`src/rtl/hms_timer_pkg.sv`:
```
// Shared definitions for the H:M:S timer: state encodings, key indices and
// the per-cursor edit step table.
package hms_timer_pkg;

    typedef enum logic [1:0] {
        ST_SET   = 2'b00,
        ST_RUN   = 2'b01,
        ST_ALARM = 2'b10
    } state_t;

    localparam int K_INC = 0;
    localparam int K_DEC = 1;
    localparam int K_SEL = 2;
    localparam int K_RUN = 3;

    localparam int CURSOR_COUNT = 6;

    localparam logic [31:0] STEP_TABLE [0:5] = '{32'd1, 32'd10, 32'd60, 32'd600, 32'd3600, 32'd36000};

    // Positions 6 and 7 cannot be reached; they fall back to the unit step.
    function automatic logic [31:0] step_of(input logic [2:0] cursor);
        logic [31:0] step;
        case (cursor)
            3'd0:    step = STEP_TABLE[0];
            3'd1:    step = STEP_TABLE[1];
            3'd2:    step = STEP_TABLE[2];
            3'd3:    step = STEP_TABLE[3];
            3'd4:    step = STEP_TABLE[4];
            3'd5:    step = STEP_TABLE[5];
            default: step = STEP_TABLE[0];
        endcase
        return step;
    endfunction

endpackage

```
`src/rtl/hms_to_bcd.sv`:
```
// Combinational split of a seconds count into six BCD digits {h1,h2,m1,m2,s1,s2}.
module hms_to_bcd #(
    parameter int TW = 17
) (
    input  logic [TW-1:0] t,
    output logic [23:0]   bcd
);

    logic [31:0] t_s;

    assign t_s         = 32'(t);
    assign bcd[3:0]    = 4'(t_s % 32'd10);
    assign bcd[7:4]    = 4'((t_s / 32'd10) % 32'd6);
    assign bcd[11:8]   = 4'((t_s / 32'd60) % 32'd10);
    assign bcd[15:12]  = 4'((t_s / 32'd600) % 32'd6);
    assign bcd[19:16]  = 4'((t_s / 32'd3600) % 32'd10);
    assign bcd[23:20]  = 4'(t_s / 32'd36000);

endmodule

```
`src/rtl/hms_timer_ctrl.sv`:
```
// H:M:S countdown / stopwatch controller with per-digit editing, pause,
// auto-clearing alarm, cursor blink mask and registered BCD display digits.
module hms_timer_ctrl
    import hms_timer_pkg::*;
#(
    parameter int CLK_HZ      = 50000000,
    parameter int BLINK_HZ    = 1,
    parameter int MAX_SECONDS = 86400,
    parameter int ALARM_SECS  = 30,
    parameter int TW          = 17
) (
    input  logic          CLOCK_50,
    input  logic          RESET,
    input  logic [3:0]    KEY,
    input  logic          MODE,
    output logic [TW-1:0] SECONDS,
    output logic [23:0]   DIGITS,
    output logic [5:0]    BLANK,
    output logic          ALARM,
    output logic [1:0]    STATE,
    output logic [2:0]    CURSOR,
    output logic          TICK
);

    localparam int PW       = (CLK_HZ > 1) ? $clog2(CLK_HZ) : 1;
    localparam int HALF_RAW = CLK_HZ / (2 * BLINK_HZ);
    localparam int HALF     = (HALF_RAW > 0) ? HALF_RAW : 1;
    localparam int BW       = (HALF > 1) ? $clog2(HALF) : 1;
    localparam int AW       = $clog2(ALARM_SECS + 1);
    localparam logic [PW-1:0] PRESC_LAST = PW'(CLK_HZ - 1);
    localparam logic [BW-1:0] BLINK_LAST = BW'(HALF - 1);
    localparam logic [AW-1:0] ALARM_LAST = AW'(ALARM_SECS - 1);
    localparam logic [31:0]   MAX_S      = 32'(MAX_SECONDS);
    localparam logic [TW-1:0] T_MAX      = TW'(MAX_SECONDS - 1);

    logic [3:0]    sync1_r, sync2_r, prev_r, ev_s;
    logic [1:0]    flush_r;
    logic          run_ev_s, sel_ev_s, inc_ev_s, dec_ev_s;
    state_t        state_r, state_nxt_s;
    logic [TW-1:0] t_r, t_nxt_s, preset_r, preset_nxt_s;
    logic [2:0]    cursor_r, cursor_nxt_s, cursor_inc_s;
    logic          mode_r, mode_nxt_s;
    logic [PW-1:0] presc_r, presc_nxt_s, presc_inc_s;
    logic          wrap_s, tick_s;
    logic [AW-1:0] acnt_r, acnt_nxt_s;
    logic [BW-1:0] blink_r, blink_nxt_s;
    logic          phase_r, phase_nxt_s;
    logic [31:0]   t_ext_s, step_s, sum_s, inc_val_s, dec_val_s;
    logic          tick_r, alarm_r;
    logic [5:0]    blank_r;
    logic [23:0]   bcd_s, digits_r;

    // Key synchroniser; prev only arms once the chain holds real pin samples,
    // so a key held through reset never looks like a fresh press.
    always_ff @(posedge CLOCK_50 or posedge RESET) begin
        if (RESET) begin
            sync1_r <= 4'hF;
            sync2_r <= 4'hF;
            prev_r  <= 4'h0;
            flush_r <= 2'b00;
        end else begin
            sync1_r <= KEY;
            sync2_r <= sync1_r;
            flush_r <= {flush_r[0], 1'b1};
            prev_r  <= sync2_r & {4{flush_r[1]}};
        end
    end

    assign ev_s     = ~sync2_r & prev_r;
    assign run_ev_s = ev_s[K_RUN];
    assign sel_ev_s = ev_s[K_SEL] & ~run_ev_s;
    assign inc_ev_s = ev_s[K_INC] & ~run_ev_s & ~ev_s[K_SEL];
    assign dec_ev_s = ev_s[K_DEC] & ~run_ev_s & ~ev_s[K_SEL] & ~ev_s[K_INC];

    assign t_ext_s      = 32'(t_r);
    assign step_s       = step_of(cursor_r);
    assign sum_s        = t_ext_s + step_s;
    assign inc_val_s    = (sum_s >= MAX_S) ? (sum_s - MAX_S) : sum_s;
    assign dec_val_s    = (t_ext_s >= step_s) ? (t_ext_s - step_s) : (t_ext_s + MAX_S - step_s);
    assign cursor_inc_s = (cursor_r == 3'(CURSOR_COUNT - 1)) ? 3'd0 : (cursor_r + 3'd1);
    assign wrap_s       = (presc_r == PRESC_LAST);
    assign presc_inc_s  = wrap_s ? {PW{1'b0}} : (presc_r + PW'(1));

    // Next-state, timer value and prescaler decisions for SET / RUN / ALARM.
    always_comb begin
        state_nxt_s  = state_r;
        t_nxt_s      = t_r;
        preset_nxt_s = preset_r;
        cursor_nxt_s = cursor_r;
        mode_nxt_s   = mode_r;
        presc_nxt_s  = presc_r;
        acnt_nxt_s   = acnt_r;
        tick_s       = 1'b0;
        case (state_r)
            ST_SET: begin
                presc_nxt_s = {PW{1'b0}};
                acnt_nxt_s  = {AW{1'b0}};
                if (run_ev_s) begin
                    if (!MODE && (t_r == {TW{1'b0}})) begin
                        state_nxt_s = ST_SET;
                    end else begin
                        state_nxt_s  = ST_RUN;
                        mode_nxt_s   = MODE;
                        preset_nxt_s = t_r;
                    end
                end else if (sel_ev_s) begin
                    cursor_nxt_s = cursor_inc_s;
                end else if (inc_ev_s) begin
                    t_nxt_s = TW'(inc_val_s);
                end else if (dec_ev_s) begin
                    t_nxt_s = TW'(dec_val_s);
                end else begin
                    state_nxt_s = ST_SET;
                end
            end
            ST_RUN: begin
                acnt_nxt_s = {AW{1'b0}};
                if (run_ev_s) begin
                    state_nxt_s = ST_SET;
                    presc_nxt_s = {PW{1'b0}};
                end else begin
                    presc_nxt_s = presc_inc_s;
                    if (wrap_s) begin
                        tick_s = 1'b1;
                        if (mode_r) begin
                            t_nxt_s = (t_r == T_MAX) ? {TW{1'b0}} : (t_r + TW'(1));
                        end else begin
                            t_nxt_s     = t_r - TW'(1);
                            state_nxt_s = (t_r == TW'(1)) ? ST_ALARM : ST_RUN;
                        end
                    end else begin
                        state_nxt_s = ST_RUN;
                    end
                end
            end
            ST_ALARM: begin
                t_nxt_s = {TW{1'b0}};
                if (run_ev_s) begin
                    state_nxt_s = ST_SET;
                    t_nxt_s     = preset_r;
                    presc_nxt_s = {PW{1'b0}};
                    acnt_nxt_s  = {AW{1'b0}};
                end else begin
                    presc_nxt_s = presc_inc_s;
                    if (wrap_s && (acnt_r == ALARM_LAST)) begin
                        state_nxt_s = ST_SET;
                        t_nxt_s     = preset_r;
                        presc_nxt_s = {PW{1'b0}};
                        acnt_nxt_s  = {AW{1'b0}};
                    end else if (wrap_s) begin
                        acnt_nxt_s = acnt_r + AW'(1);
                    end else begin
                        acnt_nxt_s = acnt_r;
                    end
                end
            end
            default: begin
                state_nxt_s = ST_SET;
            end
        endcase
    end

    // Cursor blink phase: runs only while staying in SET, restarts otherwise.
    always_comb begin
        if ((state_r == ST_SET) && (state_nxt_s == ST_SET)) begin
            if (blink_r == BLINK_LAST) begin
                blink_nxt_s = {BW{1'b0}};
                phase_nxt_s = ~phase_r;
            end else begin
                blink_nxt_s = blink_r + BW'(1);
                phase_nxt_s = phase_r;
            end
        end else begin
            blink_nxt_s = {BW{1'b0}};
            phase_nxt_s = 1'b0;
        end
    end

    hms_to_bcd #(.TW(TW)) u_bcd (
        .t   (t_r),
        .bcd (bcd_s)
    );

    // Controller state and registered outputs.
    always_ff @(posedge CLOCK_50 or posedge RESET) begin
        if (RESET) begin
            state_r  <= ST_SET;
            t_r      <= T_MAX;
            preset_r <= T_MAX;
            cursor_r <= 3'd0;
            mode_r   <= 1'b0;
            presc_r  <= {PW{1'b0}};
            acnt_r   <= {AW{1'b0}};
            blink_r  <= {BW{1'b0}};
            phase_r  <= 1'b0;
            tick_r   <= 1'b0;
            alarm_r  <= 1'b0;
            blank_r  <= 6'b000000;
            digits_r <= 24'h000000;
        end else begin
            state_r  <= state_nxt_s;
            t_r      <= t_nxt_s;
            preset_r <= preset_nxt_s;
            cursor_r <= cursor_nxt_s;
            mode_r   <= mode_nxt_s;
            presc_r  <= presc_nxt_s;
            acnt_r   <= acnt_nxt_s;
            blink_r  <= blink_nxt_s;
            phase_r  <= phase_nxt_s;
            tick_r   <= tick_s;
            alarm_r  <= (state_nxt_s == ST_ALARM);
            blank_r  <= ((state_nxt_s == ST_SET) && phase_nxt_s) ? (6'b000001 << cursor_nxt_s) : 6'b000000;
            digits_r <= bcd_s;
        end
    end

    assign SECONDS = t_r;
    assign DIGITS  = digits_r;
    assign BLANK   = blank_r;
    assign ALARM   = alarm_r;
    assign STATE   = state_r;
    assign CURSOR  = cursor_r;
    assign TICK    = tick_r;

endmodule
```
`config.mk`:
```
export PLATFORM = asap7
export DESIGN_NAME = hms_timer_ctrl
export DESIGN_NICKNAME = d
export VERILOG_FILES = /design/src/rtl/hms_timer_pkg.sv /design/src/rtl/hms_to_bcd.sv /design/src/rtl/hms_timer_ctrl.sv
export SDC_FILE = /design/constraint.sdc
export NUM_CORES = 1
export LEC_CHECK = 0
export ABC_CLOCK_PERIOD_IN_PS = 1125
export BUFFER_PORTS_ARGS = -buffer_cell BUFx2_ASAP7_75t_R
export CELL_PAD_IN_SITES_DETAIL_PLACEMENT = 1
export CELL_PAD_IN_SITES_GLOBAL_PLACEMENT = 2
export CORE_MARGIN = 0.5
export CORE_UTILIZATION = 42
export CORNER = TC
export DETAILED_ROUTE_END_ITERATION = 16
export GPL_ROUTABILITY_DRIVEN = 0
export PLACE_DENSITY_LB_ADDON = 0.1
export SLEW_MARGIN = 10
export SYNTH_ARGS = -nofsm -noshare
export SYNTH_HDL_FRONTEND = slang
export SYNTH_SLANG_ARGS = --single-unit
```
`constraint.sdc`:
```
# times in ps, capacitances in fF
create_clock -name CLOCK_50 -period 1125 [get_ports CLOCK_50]
set_input_delay 56.25 -clock CLOCK_50 [delete_from_list [all_inputs] [get_ports CLOCK_50]]
set_output_delay 56.25 -clock CLOCK_50 [all_outputs]
set_load 5 [all_outputs]
```
`asap7_excerpts/config.mk`:
```
# Some lines of asap7/config.mk
# A value set with ?= is a default, which the design's own settings replace.
export DONT_USE_CELLS          = *x1p*_ASAP7* *xp*_ASAP7*
export DONT_USE_CELLS          += SDF* ICG*
export MIN_ROUTING_LAYER       ?= M2
export MIN_CLK_ROUTING_LAYER   ?= M4
export MAX_ROUTING_LAYER       ?= M7
```
`asap7_excerpts/tech.lef`:
```
# Some lines of asap7/lef/asap7_tech_1x_201209.lef
LAYER M1
  TYPE ROUTING ;
  DIRECTION VERTICAL ;
  PITCH 0.036 ;
  WIDTH 0.018 ;
END M1
LAYER M2
  TYPE ROUTING ;
  DIRECTION HORIZONTAL ;
  WIDTH 0.018 ;
  PITCH 0.045 0.036 ;
END M2
LAYER M3
  TYPE ROUTING ;
  DIRECTION VERTICAL ;
  PITCH 0.036 ;
  WIDTH 0.018 ;
END M3
LAYER M4
  TYPE ROUTING ;
  DIRECTION HORIZONTAL ;
  PITCH 0.048 ;
  WIDTH 0.024 ;
END M4
LAYER M5
  TYPE ROUTING ;
  DIRECTION VERTICAL ;
  PITCH 0.048 ;
  WIDTH 0.024 ;
END M5
LAYER M6
  TYPE ROUTING ;
  DIRECTION HORIZONTAL ;
  PITCH 0.064 ;
  WIDTH 0.032 ;
END M6
LAYER M7
  TYPE ROUTING ;
  DIRECTION VERTICAL ;
  PITCH 0.064 ;
  WIDTH 0.032 ;
  TYPE ROUTING ;
  DIRECTION VERTICAL ;
END M7
# Some lines of asap7/lef/asap7sc7p5t_28_R_1x_220121a.lef
SITE asap7sc7p5t
  CLASS CORE ;
  SIZE 0.054 BY 0.270 ;
END asap7sc7p5t
```
`asap7_excerpts/setRC.tcl`:
```
# Some lines of asap7/setRC.tcl
# Resistance in kohm and capacitance in fF, per um of wire. Final timing uses extracted values instead.
set_layer_rc -layer M2 -resistance 4.62311E-02 -capacitance 1.84542E-01
set_layer_rc -layer M3 -resistance 3.63251E-02 -capacitance 1.53955E-01
set_layer_rc -layer M4 -resistance 2.03083E-02 -capacitance 1.89434E-01
set_layer_rc -layer M5 -resistance 1.93005E-02 -capacitance 1.71593E-01
set_layer_rc -layer M6 -resistance 1.18619E-02 -capacitance 1.76146E-01
set_layer_rc -layer M7 -resistance 1.25311E-02 -capacitance 1.47030E-01
set_wire_rc -signal -resistance 3.23151E-02 -capacitance 1.73323E-01
set_wire_rc -clock -resistance 5.13971E-02 -capacitance 1.44549E-01
```
`asap7_excerpts/cells.lib`:
```
/* An excerpt, not the whole library; the values are those that the flow read. It holds, for a
   selection of cell families, the type with the most instances after synthesis (run 1). It also
   covers part of the worst setup path after layout (run 1). Delay tables are given for some arcs of
   that path, cut to the rows and columns near its slews and loads. Of an arc's conditions, only
   those that set its delay on the path are kept. Units and nominal conditions, the same in each
   file, are given once. Everything else is left out. */
/* asap7/lib/NLDM/asap7sc7p5t_AO_RVT_TT_nldm_211120.lib.gz */
library (asap7sc7p5t_AO_RVT_TT_nldm_211120) {
  delay_model : table_lookup;
  capacitive_load_unit (1,ff);
  leakage_power_unit : "1pW";
  time_unit : "1ps";
  voltage_unit : "1V";
  input_threshold_pct_fall : 50;
  input_threshold_pct_rise : 50;
  nom_temperature : 25;
  nom_voltage : 0.7;
  output_threshold_pct_fall : 50;
  output_threshold_pct_rise : 50;
  slew_lower_threshold_pct_fall : 10;
  slew_lower_threshold_pct_rise : 10;
  slew_upper_threshold_pct_fall : 90;
  slew_upper_threshold_pct_rise : 90;
  operating_conditions (PVT_0P7V_25C) {
    process : 1;
    temperature : 25;
    voltage : 0.7;
  }
  lu_table_template (delay_template_7x7_x1) {
    variable_1 : input_net_transition;
    variable_2 : total_output_net_capacitance;
  }
  cell (AO21x1_ASAP7_75t_R) {
    area : 0.08748;
    leakage_power () {
      value : 121.333;
    }
    pin (Y) {
      direction : output;
      function : "(A1 * A2) + (B)";
      timing () {
        related_pin : "B";
        timing_sense : positive_unate;
        timing_type : combinational;
        when : "(!A1 * A2)";
        cell_fall (delay_template_7x7_x1) {
          index_1 ("10, 20, 40");
          index_2 ("0.72, 1.44, 2.88");
          values ( \
            "22.0584, 25.1099, 30.3734", \
            "24.6174, 27.6486, 32.9208", \
            "28.9417, 32.0751, 37.433" \
          );
        }
      }
    }
    pin (A1) {
      direction : input;
      capacitance : 0.556025;
    }
    pin (A2) {
      direction : input;
      capacitance : 0.57002;
    }
    pin (B) {
      direction : input;
      capacitance : 0.570737;
    }
  }
}
/* asap7/lib/NLDM/asap7sc7p5t_INVBUF_RVT_TT_nldm_220122.lib.gz */
library (asap7sc7p5t_INVBUF_RVT_TT_nldm_211120) {
  cell (BUFx2_ASAP7_75t_R) {
    area : 0.0729;
    leakage_power () {
      value : 136.426;
    }
    pin (Y) {
      direction : output;
      function : "A";
    }
    pin (A) {
      direction : input;
      capacitance : 0.534279;
    }
  }
}
/* asap7/lib/NLDM/asap7sc7p5t_OA_RVT_TT_nldm_211120.lib.gz */
library (asap7sc7p5t_OA_RVT_TT_nldm_211120) {
  lu_table_template (delay_template_7x7_x1) {
    variable_1 : input_net_transition;
    variable_2 : total_output_net_capacitance;
  }
  cell (OA211x2_ASAP7_75t_R) {
    area : 0.11664;
    pin (Y) {
      direction : output;
      function : "(A1 * B * C) + (A2 * B * C)";
      timing () {
        related_pin : "A2";
        timing_sense : positive_unate;
        timing_type : combinational;
        cell_fall (delay_template_7x7_x1) {
          index_1 ("10, 20, 40");
          index_2 ("1.44, 2.88");
          values ( \
            "32.887, 36.8456", \
            "35.7935, 39.7477", \
            "42.454, 46.3592" \
          );
        }
      }
    }
    pin (A1) {
      direction : input;
      capacitance : 0.488092;
    }
    pin (A2) {
      direction : input;
      capacitance : 0.516908;
    }
    pin (B) {
      direction : input;
      capacitance : 0.393812;
    }
    pin (C) {
      direction : input;
      capacitance : 0.404454;
    }
  }
}
/* asap7/lib/NLDM/asap7sc7p5t_SEQ_RVT_TT_nldm_220123.lib */
library (asap7sc7p5t_SEQ_RVT_TT_nldm_220123) {
  lu_table_template (delay_template_7x7) {
    variable_1 : input_net_transition;
    variable_2 : total_output_net_capacitance;
  }
  cell (DFFASRHQNx1_ASAP7_75t_R) {
    area : 0.37908;
    leakage_power () {
      value : 288.555;
    }
    pin (QN) {
      direction : output;
      function : "IQN";
      timing () {
        related_pin : "CLK";
        timing_sense : non_unate;
        timing_type : rising_edge;
        cell_rise (delay_template_7x7) {
          index_1 ("10, 20");
          index_2 ("5.76, 11.52");
          values ( \
            "80.8384, 105.117", \
            "84.197, 108.496" \
          );
        }
      }
    }
    pin (CLK) {
      direction : input;
      capacitance : 0.462899;
    }
    pin (D) {
      direction : input;
      capacitance : 0.561679;
    }
    pin (RESETN) {
      direction : input;
      capacitance : 0.73979;
    }
    pin (SETN) {
      direction : input;
      capacitance : 1.07945;
    }
    ff (IQN,IQNN) {
      clear : "!SETN";
      clocked_on : "CLK";
      next_state : "!D";
      preset : "!RESETN";
    }
  }
}
/* asap7/lib/NLDM/asap7sc7p5t_SIMPLE_RVT_TT_nldm_211120.lib.gz */
library (asap7sc7p5t_SIMPLE_RVT_TT_nldm_211120) {
  lu_table_template (delay_template_7x7_x1) {
    variable_1 : input_net_transition;
    variable_2 : total_output_net_capacitance;
  }
  cell (AND3x1_ASAP7_75t_R) {
    area : 0.08748;
    leakage_power () {
      value : 100.76;
    }
    pin (Y) {
      direction : output;
      function : "(A * B * C)";
    }
    pin (A) {
      direction : input;
      capacitance : 0.589755;
    }
    pin (B) {
      direction : input;
      capacitance : 0.553015;
    }
    pin (C) {
      direction : input;
      capacitance : 0.55229;
    }
  }
  cell (MAJx2_ASAP7_75t_R) {
    area : 0.13122;
    pin (Y) {
      direction : output;
      function : "(A * B) + (A * C) + (B * C)";
      timing () {
        related_pin : "C";
        timing_sense : positive_unate;
        timing_type : combinational;
        when : "(!A * B)";
        cell_fall (delay_template_7x7_x1) {
          index_1 ("10, 20");
          index_2 ("5.76, 11.52");
          values ( \
            "38.1369, 48.3379", \
            "41.0159, 51.2183" \
          );
        }
      }
    }
    pin (A) {
      direction : input;
      capacitance : 0.597618;
    }
    pin (B) {
      direction : input;
      capacitance : 1.12771;
    }
    pin (C) {
      direction : input;
      capacitance : 0.95901;
    }
  }
  cell (NAND2x1_ASAP7_75t_R) {
    area : 0.08748;
    leakage_power () {
      value : 91.2355;
    }
    pin (Y) {
      direction : output;
      function : "(!A) + (!B)";
    }
    pin (A) {
      direction : input;
      capacitance : 0.990183;
    }
    pin (B) {
      direction : input;
      capacitance : 0.990331;
    }
  }
  cell (OR4x1_ASAP7_75t_R) {
    area : 0.10206;
    pin (Y) {
      direction : output;
      function : "(A) + (B) + (C) + (D)";
      timing () {
        related_pin : "D";
        timing_sense : positive_unate;
        timing_type : combinational;
        cell_fall (delay_template_7x7_x1) {
          index_1 ("10, 20, 40");
          index_2 ("1.44, 2.88, 5.76");
          values ( \
            "41.7428, 48.3407, 59.393", \
            "43.6281, 50.2253, 61.2706", \
            "47.0284, 53.5922, 64.6341" \
          );
        }
      }
    }
    pin (A) {
      direction : input;
      capacitance : 0.596175;
    }
    pin (B) {
      direction : input;
      capacitance : 0.551855;
    }
    pin (C) {
      direction : input;
      capacitance : 0.547777;
    }
    pin (D) {
      direction : input;
      capacitance : 0.567232;
    }
  }
  cell (XOR2x2_ASAP7_75t_R) {
    area : 0.16038;
    pin (Y) {
      direction : output;
      function : "(A * !B) + (!A * B)";
      timing () {
        related_pin : "B";
        timing_sense : positive_unate;
        timing_type : combinational;
        when : "!A";
        cell_fall (delay_template_7x7_x1) {
          index_1 ("20, 40");
          index_2 ("1.44, 2.88");
          values ( \
            "30.3008, 33.9203", \
            "35.2004, 38.8317" \
          );
        }
      }
    }
    pin (A) {
      direction : input;
      capacitance : 0.920837;
    }
    pin (B) {
      direction : input;
      capacitance : 0.972031;
    }
  }
}
```
== The excerpt's cells in the synthesized netlist (run 1) ==
Cells by type
  AO21x1: number 162, area of all instances 14.172 µm²
  NAND2x1: number 152, area of all instances 13.297 µm²
  DFFASRHQNx1: number 138, area of all instances 52.313 µm²
  AND3x1: number 137, area of all instances 11.985 µm²
  BUFx2: number 127, area of all instances 9.258 µm²
  OA211x2: number 59, area of all instances 6.882 µm²
  OR4x1: number 37, area of all instances 3.776 µm²
  XOR2x2: number 13, area of all instances 2.085 µm²
  MAJx2: number 12, area of all instances 1.575 µm²
  other types (38): number 1072, area of all instances 119.177 µm²
  total: number 1909, area of all instances 234.519 µm²

== Slew, load and delay along the final worst setup path (run 1) ==
With extracted wires. A load is pins plus wire; the timer also models wire resistance, so a delay can differ from the table's value at that load.
Start of the path
  path kind: register to register
  clock arrival at the launching flip-flop: 82.5 ps
Arcs
  DFFASRHQNx1: timing arc CLK -> QN, transitions rise -> rise, wire delay to the input 0.0 ps, slew at the input 13.2 ps, fanout 10, load capacitance 10.84 fF, arc delay 101.9 ps, arrival at the output 184.5 ps
  INVx1: timing arc A -> Y, transitions rise -> fall, wire delay to the input 2.3 ps, slew at the input 111.4 ps, fanout 7, load capacitance 6.68 fF, arc delay 56.7 ps, arrival at the output 243.5 ps
  AND2x2: timing arc A -> Y, transitions fall -> fall, wire delay to the input 0.3 ps, slew at the input 71.1 ps, fanout 11, load capacitance 11.97 fF, arc delay 57.3 ps, arrival at the output 301.1 ps
  INVx1: timing arc A -> Y, transitions fall -> rise, wire delay to the input 2.3 ps, slew at the input 50.8 ps, fanout 2, load capacitance 1.34 fF, arc delay 21.9 ps, arrival at the output 325.2 ps
  AND3x1: timing arc B -> Y, transitions rise -> rise, wire delay to the input 0.1 ps, slew at the input 24.8 ps, fanout 1, load capacitance 1.74 fF, arc delay 32.3 ps, arrival at the output 357.6 ps
  FAx1: timing arc CI -> CON, transitions rise -> fall, wire delay to the input 0.2 ps, slew at the input 22.6 ps, fanout 4, load capacitance 4.18 fF, arc delay 40.0 ps, arrival at the output 397.8 ps
  FAx1: timing arc CI -> CON, transitions fall -> rise, wire delay to the input 0.2 ps, slew at the input 76.7 ps, fanout 2, load capacitance 1.80 fF, arc delay 49.1 ps, arrival at the output 447.0 ps
  INVx1: timing arc A -> Y, transitions rise -> fall, wire delay to the input 0.1 ps, slew at the input 63.4 ps, fanout 3, load capacitance 2.27 fF, arc delay 25.9 ps, arrival at the output 473.0 ps
  OR3x1: timing arc C -> Y, transitions fall -> fall, wire delay to the input 0.2 ps, slew at the input 30.5 ps, fanout 1, load capacitance 0.60 fF, arc delay 32.5 ps, arrival at the output 505.8 ps
  OA31x2: timing arc B1 -> Y, transitions fall -> fall, wire delay to the input 0.0 ps, slew at the input 13.1 ps, fanout 2, load capacitance 2.61 fF, arc delay 32.6 ps, arrival at the output 538.4 ps
  NAND2x1: timing arc B -> Y, transitions fall -> rise, wire delay to the input 0.2 ps, slew at the input 17.7 ps, fanout 2, load capacitance 1.82 fF, arc delay 17.5 ps, arrival at the output 556.1 ps
  AO211x2: timing arc A1 -> Y, transitions rise -> rise, wire delay to the input 0.1 ps, slew at the input 24.7 ps, fanout 2, load capacitance 2.93 fF, arc delay 36.9 ps, arrival at the output 593.1 ps
  [... 6 more ...]
  OR2x2: timing arc B -> Y, transitions fall -> fall, wire delay to the input 0.1 ps, slew at the input 15.9 ps, fanout 5, load capacitance 4.34 fF, arc delay 32.1 ps, arrival at the output 772.8 ps
  OR3x1: timing arc C -> Y, transitions fall -> fall, wire delay to the input 0.6 ps, slew at the input 22.9 ps, fanout 2, load capacitance 1.30 fF, arc delay 34.5 ps, arrival at the output 807.9 ps
  INVx1: timing arc A -> Y, transitions fall -> rise, wire delay to the input 0.1 ps, slew at the input 16.7 ps, fanout 1, load capacitance 1.53 fF, arc delay 14.4 ps, arrival at the output 822.4 ps
  FAx1: timing arc CI -> SN, transitions rise -> fall, wire delay to the input 0.1 ps, slew at the input 17.8 ps, fanout 2, load capacitance 1.25 fF, arc delay 50.3 ps, arrival at the output 872.8 ps
  OA31x2: timing arc B1 -> Y, transitions fall -> fall, wire delay to the input 0.1 ps, slew at the input 41.9 ps, fanout 3, load capacitance 2.65 fF, arc delay 43.3 ps, arrival at the output 916.2 ps
  MAJx2: timing arc C -> Y, transitions fall -> fall, wire delay to the input 0.2 ps, slew at the input 18.1 ps, fanout 7, load capacitance 7.47 fF, arc delay 43.0 ps, arrival at the output 959.4 ps
  OR4x1: timing arc D -> Y, transitions fall -> fall, wire delay to the input 1.0 ps, slew at the input 35.3 ps, fanout 2, load capacitance 2.05 fF, arc delay 49.0 ps, arrival at the output 1009.3 ps
  XOR2x2: timing arc B -> Y, transitions fall -> fall, wire delay to the input 0.1 ps, slew at the input 25.1 ps, fanout 1, load capacitance 0.69 fF, arc delay 29.6 ps, arrival at the output 1039.0 ps
  AO21x1: timing arc A2 -> Y, transitions fall -> fall, wire delay to the input 0.1 ps, slew at the input 9.3 ps, fanout 1, load capacitance 0.87 fF, arc delay 20.7 ps, arrival at the output 1059.8 ps
  OA211x2: timing arc A2 -> Y, transitions fall -> fall, wire delay to the input 0.1 ps, slew at the input 13.2 ps, fanout 1, load capacitance 0.94 fF, arc delay 32.4 ps, arrival at the output 1092.3 ps
  AO21x1: timing arc B -> Y, transitions fall -> fall, wire delay to the input 0.2 ps, slew at the input 17.3 ps, fanout 1, load capacitance 1.02 fF, arc delay 25.1 ps, arrival at the output 1117.6 ps
  INVx1: timing arc A -> Y, transitions fall -> rise, wire delay to the input 0.2 ps, slew at the input 13.0 ps, fanout 1, load capacitance 0.75 fF, arc delay 9.7 ps, arrival at the output 1127.4 ps
End of the path
  arrival time: 1127.5 ps
  data required time: 1196.1 ps
  path slack: 68.6 ps

==> results.tsv, run 1 <==
stage	metric	value	unit
drt	drt_iter0_markers	461	
cells_and_area	syn_to_final_growth	6.808	%
cts	h-tree-depth	4	
cts	clk_pin_slew	14	ps
cts	cts_setup_buffers	0	
timing	finClkSkew	26.67	ps
timing	rsz0062_at_grt	no	
logic_synthesis	synth_area_leaders	DFFASRHQNx1, AO21x1, NAND2x1	
placed_design	place_area	242.0	µm²
cells_and_area	final.fill_count	3605	
cts	clock_path_buffers	2	
placed_design	post-place-ws	73.12	ps
timing	slew_headroom	0.3971	
global_routing	grt_pass1_wl	9250	µm
drt	drt_pass1_iterations	4	
logic_synthesis	yosysMostFrequentCell	AO21x1	
logic_synthesis	syn_inst	1909	
min_path	hold_class	in -> reg	
timing	hold_viol	0	
logic_synthesis	ys_warn_count	1	
timing	fin_tns_setup	0	ps
floorplanning	dieArea	606.6	µm²
timing	worst_pin_slew	192.9	ps
drt	drc	0	
global_routing	grt_max_degree	77	
worst_setup_path	r2r_end	SECONDS[11]$_DFFE_PP0P_	
drt	ant_nets	0	
timing	max_freq	946.6	MHz
worst_setup_path	cp_max_fo	11	
logic_synthesis	synth_area_per_cell	0.1228	µm²
worst_setup_path	cp-start-kind	register	
logic_synthesis	ys_types	47	
cells_and_area	final_layout_size_suffix_gt1_frac	0.3306	
logic_synthesis	async_reset_ff_frac	1.000	
floorplanning	std_cell_rows	87	
cells_and_area	fin_area	250.5	µm²
cts	clock_latency	98	ps
worst_setup_path	critPathRequiredTime	1196	ps
worst_setup_path	r2r_start	CURSOR[2]$_DFF_PP0_	
cts	cts_tree	done	
min_path	holdPathEnd	sync1_r[1]$_DFF_PP1_	
worst_setup_path	rrSetupSlack	69	ps
drt	wl_per_cell	2.667	µm
logic_synthesis	yosysTopAreaCellShare	0.2231	
worst_setup_path	arrival	1127	ps
placed_design	dp_cells	2172	
logic_synthesis	synth_flop_cell	DFFASRHQNx1	
timing	setup_ws	68.60	ps
min_path	hold_depth	4	
job	maxCapViolCount	0	
cells_and_area	final_cells	2219	
global_routing	grt_pass1_vias	17160	
min_path	worstHoldStart	KEY[1]	
floorplanning	die_width	24.63	µm
worst_setup_path	cpMostUsedCell	INVx1	
drt	dr_total_vias	18840	
placed_design	dp_hpwl	4411	µm
logic_synthesis	yosys-top-cells-count	AO21x1, NAND2x1, DFFASRHQNx1	
floorplanning	die_h	24.63	µm
global_routing	grt_overflow	0	
logic_synthesis	synthesis.area	234.5	µm²
placed_design	io_buffers	56	
timing	drv_slew	0	
floorplanning	core	553.0	µm²
timing	setup_violations	0	
worst_setup_path	reg2reg_depth	29	
worst_setup_path	crit_type	reg -> reg	
logic_synthesis	synth_top_area_cell	DFFASRHQNx1	
drt	viasPerCell	8.489	
logic_synthesis	synth_seq_cells	138	
run_status	status	complete, no violations	
cells_and_area	fin_nets	2049	
floorplanning	io_pins	61	
drt	wl	5919	µm
worst_setup_path	cp_slowest_cell	DFFASRHQNx1	
cts	root_buffer	BUFx8	
cells_and_area	num_antenna_cells	0	
timing	fin_crit	1056	ps
cts	cts_sinks	138	
floorplanning	initial_core_util	0.4240	
worst_setup_path	setup.worst_path.end_class	register	
timing	finalCritPeriodShare	0.9390	
cts	cts_made_buffers	17	
worst_setup_path	cpPeakStageDelay	102	ps
global_routing	track_usage	0.1166	
logic_synthesis	ys_seq_area_frac	0.2231	
==> flip-flops by register name (all words and copies together) (netlist names) <==
signal and cells:
mode_r 1, DIGITS 20, prev_r 4, acnt_r 5, CURSOR 3, ALARM 1, preset_r 17, STATE 1
phase_r 1, sync2_r 4, SECONDS 17, TICK 1, blink_r 25, BLANK 6, flush_r 2, sync1_r 4
presc_r 26
==> cell usage in the layout, fill, tap and decap left out, types with 13 or more instances in the layout <==
cell,synthesis,final
BUFx3,5,29
AO32x1,27,27
AND3x1,137,137
AO21x1,162,162
NOR2x1,60,60
AO211x2,20,20
OA31x2,17,17
AOI211x1,17,17
AO31x2,18,18
DFFASRHQNx1,138,138
AND2x2,135,135
AND4x1,42,42
OR2x2,53,53
XNOR2x2,69,69
AO22x1,15,15
OR4x1,37,37
BUFx16f,0,16
NOR3x1,18,18
INVx1,118,117
OAI21x1,57,57
OA21x2,122,122
NAND2x1,152,152
AOI21x1,41,41
BUFx2,127,72
OA211x2,59,59
AO221x1,24,24
XOR2x2,13,13
OR3x1,108,108
OR5x1,17,17
TIEHIx1,1,139
==> metal layers <==
| metal | GRT usage | wire, µm | up-vias |
|---|---|---|---|
| M1 | - | - | 7045 |
| M2 | 0.3085 | 2649 | 10920 |
| M3 | 0.2271 | 2848 | 823 |
| M4 | 0.01605 | 367 | 45 |
| M5 | 0.01608 | 52 | 2 |
| M6 | 0 | 0 | 2 |
| M7 | 0 | 0 | - |
==> kinds of logic after synthesis <==
group | after synthesis | share of synthesized area
flops | 138 | 0.2231
simple gates | 782 | 0.3092
fa+ha+maj | 22 | 0.01542
buf+inv | 256 | 0.06708
compound gates | 627 | 0.3288
other cells | 2 | 0.0003730
xor+xnor | 82 | 0.05608
==> worst max-delay path, delay by kind of cell, from the launching register on <==
kind	cells	cell delay (ps)
buffers and inverters	6	152
AOI/OAI and AO/OA	8	245
DFF	1	102
xor gates and xnor gates	1	30
and+or+nand+nor	8	270
adders and majority gates	6	237
==> cell type report <==
type                            instances  area (µm²)  area share
Timing Repair Buffer                  101       7.859     0.03137
Clock inverter                         14       2.012    0.008033
Tie cell                              143       6.255     0.02497
Multi-Input combinational cell       1513       166.4      0.6643
Sequential cell                       138       52.31      0.2088
Tap cell                              174       5.074     0.02026
Inverter                              118       5.205     0.02078
Clock buffer                           18       5.380     0.02148
==> worst max path at each step <==
stage	start	endpoint	slack, ps	cells past startpoint
2_1_floorplan	CURSOR[2]$_DFF_PP0_	SECONDS[11]$_DFFE_PP0P_	154	31
3_3_place_gp	CURSOR[2]$_DFF_PP0_	SECONDS[11]$_DFFE_PP0P_	73	29
3_5_place_dp	CURSOR[2]$_DFF_PP0_	SECONDS[11]$_DFFE_PP0P_	73	29
4_1_cts	CURSOR[2]$_DFF_PP0_	SECONDS[11]$_DFFE_PP0P_	69	29
5_1_grt	CURSOR[2]$_DFF_PP0_	SECONDS[11]$_DFFE_PP0P_	28	29
6_report	CURSOR[2]$_DFF_PP0_	SECONDS[11]$_DFFE_PP0P_	69	29
==> metrics by stage <==
stage	hold slack (ps)	util
4_1_cts	2.660	0.4527
3_5_place_dp	47.14	0.4376
5_1_grt	7.201	0.4529
6_report	11.37	0.4529
2_1_floorplan	45.87	-
3_3_place_gp	47.11	0.4376
==> what timing repair did <==
action | 4_1_cts | 5_1_grt
resized for setup | 0 | 0
endpoints found under the hold margin | 5 | 5
hold buffers | 13 | 2
Power of run 1 is not shown: default switching activity piles up to over one toggle a cycle in this logic, so the estimate is an artifact.
==> run 2, diff against run 1 <==
- CELL_PAD_IN_SITES_GLOBAL_PLACEMENT: 2 -> 1
- CORE_UTILIZATION: 42 -> 51
==> results.tsv, run 2 (synthesis results as in run 1) <==
stage	metric	value	unit	change
run_status	status	complete, no violations		unchanged
worst_setup_path	rrSetupSlack	71	ps	was 69 ps
timing	max_freq	948.6	MHz	was 946.6 MHz
cts	clock_latency	87	ps	was 98 ps
global_routing	track_usage	0.1360		was 0.1166
timing	fin_crit	1054	ps	was 1056 ps
worst_setup_path	r2r_start	CURSOR[2]$_DFF_PP0_		unchanged
timing	rsz0062_at_grt	no		unchanged
worst_setup_path	cpMostUsedCell	INVx1		unchanged
cts	cts_made_buffers	17		unchanged
floorplanning	dieArea	503.7	µm²	was 606.6 µm²
timing	fin_tns_setup	0	ps	unchanged
placed_design	dp_hpwl	4270	µm	was 4411 µm
cts	clk_pin_slew	13	ps	was 14 ps
floorplanning	core	456.1	µm²	was 553.0 µm²
timing	drv_slew	0		unchanged
drt	wl	5760	µm	was 5919 µm
cts	root_buffer	BUFx8		unchanged
global_routing	grt_overflow	0		unchanged
cts	cts_tree	done		unchanged
job	maxCapViolCount	0		unchanged
cells_and_area	multi_input_area	166.4	µm²	unchanged
cts	cts_sinks	138		unchanged
worst_setup_path	path_buf_inv	6		unchanged
drt	ant_nets	0		unchanged
min_path	holdPathEnd	sync1_r[1]$_DFF_PP1_		unchanged
worst_setup_path	crit_type	reg -> reg		unchanged
cells_and_area	syn_to_final_growth	6.273	%	was 6.808%
cells_and_area	final_cells	2195		was 2,219
floorplanning	die_width	22.44	µm	was 24.63 µm
worst_setup_path	r2r_end	SECONDS[11]$_DFFE_PP0P_		unchanged
placed_design	io_buffers	56		unchanged
floorplanning	initial_core_util	0.5142		was 0.4240
timing	worst_pin_slew	199.5	ps	was 192.9 ps
cells_and_area	regArea	52.31	µm²	unchanged
timing	slew_headroom	0.3764		was 0.3971
min_path	worstHoldStart	KEY[1]		unchanged
worst_setup_path	cp_slowest_cell	DFFASRHQNx1		unchanged
cts	clock_path_buffers	2		unchanged
floorplanning	std_cell_rows	79		was 87
timing	finClkSkew	15.96	ps	was 26.67 ps
drt	drc	0		unchanged
cts	h-tree-depth	4		unchanged
timing	setup_violations	0		unchanged
global_routing	grt_pass1_vias	17100		was 17,160
cells_and_area	largest_register_ffs	26		unchanged
timing	whs	8.357	ps	was 11.37 ps
min_path	hold_class	in -> reg		unchanged
timing	finalCritPeriodShare	0.9371		was 0.9390
worst_setup_path	cpPeakStageDelay	98	ps	was 102 ps
floorplanning	die_h	22.44	µm	was 24.63 µm
drt	dr_total_vias	18980		was 18,840
global_routing	grt_max_degree	83		was 77
timing	hold_viol	0		unchanged
worst_setup_path	reg2reg_depth	29		unchanged
min_path	hold_depth	3		was 4
cts	cts_setup_buffers	0		unchanged
floorplanning	io_pins	61		unchanged
worst_setup_path	cp-startpoint	CURSOR[2]$_DFF_PP0_		unchanged
cells_and_area	top_register	presc_r		unchanged
cells_and_area	num_antenna_cells	0		unchanged
worst_setup_path	setup.worst_path.end_class	register		unchanged
placed_design	dp_cells	2154		was 2,172
cells_and_area	final_common_cell	AO21x1		unchanged
worst_setup_path	cp_max_fo	11		unchanged
worst_setup_path	cp-start-kind	register		unchanged
cells_and_area	final_layout_size_suffix_gt1_frac	0.3279		was 0.3306
cells_and_area	final_cell_mix	AO21x1, NAND2x1, TIEHIx1		unchanged
drt	drt_iter0_markers	530		was 461
cells_and_area	fin_nets	2042		was 2,049
global_routing	grt_pass1_wl	8975	µm	was 9250 µm
drt	wl_per_cell	2.624	µm	was 2.667 µm
worst_setup_path	arrival	1110	ps	was 1127 ps
drt	drt_pass1_iterations	4		unchanged
cells_and_area	final.fill_count	3279		was 3,605
worst_setup_path	cp_top_family	simple AND/OR/NAND/NOR gates		unchanged
drt	viasPerCell	8.649		was 8.489
worst_setup_path	critPathRequiredTime	1181	ps	was 1196 ps
==> run 2: cell count changes in the layout (fill, tap and decap cells not counted) <==
cell and delta:
INVx4 -1, BUFx8 +1, CKINVDCx5p33 -2, BUFx3 -2
BUFx10 +2, INVx5 +2, INVx6 -2, BUFx2 -6
==> run 2: cell type report <==
type / instances / share of cell area
clock buffer: 20 / 0.02363
timing repair buffer: 94 / 0.02937
tie: 143 / 0.02510
multi-input combinational: 1513 / 0.6676
tap: 158 / 0.01849
sequential: 138 / 0.2099
inverter: 118 / 0.02088
clock inverter: 11 / 0.005031
==> run 2: tightest hold or removal path: cells and delay by family <==
| kind | cells | cell delay, ps |
|---|---|---|
| buffers and inverters | 3 | 49 |
==> run 2: metal layers <==
| metal | track usage | routed length [µm] | vias to the layer above |
|---|---|---|---|
| M2 | 0.3465 | 2314 | 10900 |
| M4 | 0.02465 | 522 | 61 |
| M5 | 0.01828 | 59 | 0 |
| M3 | 0.2741 | 2864 | 997 |
| M1 | - | - | 7030 |
| M7 | 0 | 0 | - |
| M6 | 0 | 0 | 0 |
==> run 2: repair_timing <==
item | 4_1_cts | 5_1_grt
hold buffers | 10 | 0
gates resized for setup | 0 | 0
endpoints found under the hold margin | 13 | 0
==> run 2: worst max-delay path by stage <==
stage	to	cells past startpoint
global placement	DIGITS[13]$_DFF_PP0_	19
finish	SECONDS[11]$_DFFE_PP0P_	29
detailed placement	SECONDS[11]$_DFFE_PP0P_	29
floorplan	SECONDS[11]$_DFFE_PP0P_	31
global route	SECONDS[11]$_DFFE_PP0P_	29
CTS	SECONDS[11]$_DFFE_PP0P_	29
==> run 2: stage by stage <==
stage | area (µm²) | setup slack (ps) | utilization
6_report | 249.2 | 70.79 | 0.5464
5_1_grt | 249.2 | 36.25 | 0.5464
4_1_cts | 249.2 | 83.92 | 0.5464
3_5_place_dp | 241.4 | 99.37 | 0.5292
3_3_place_gp | 241.4 | 116.8 | 0.5292
2_1_floorplan | 240.7 | 154.2 | -
Power of run 2 is left out for the same reason.
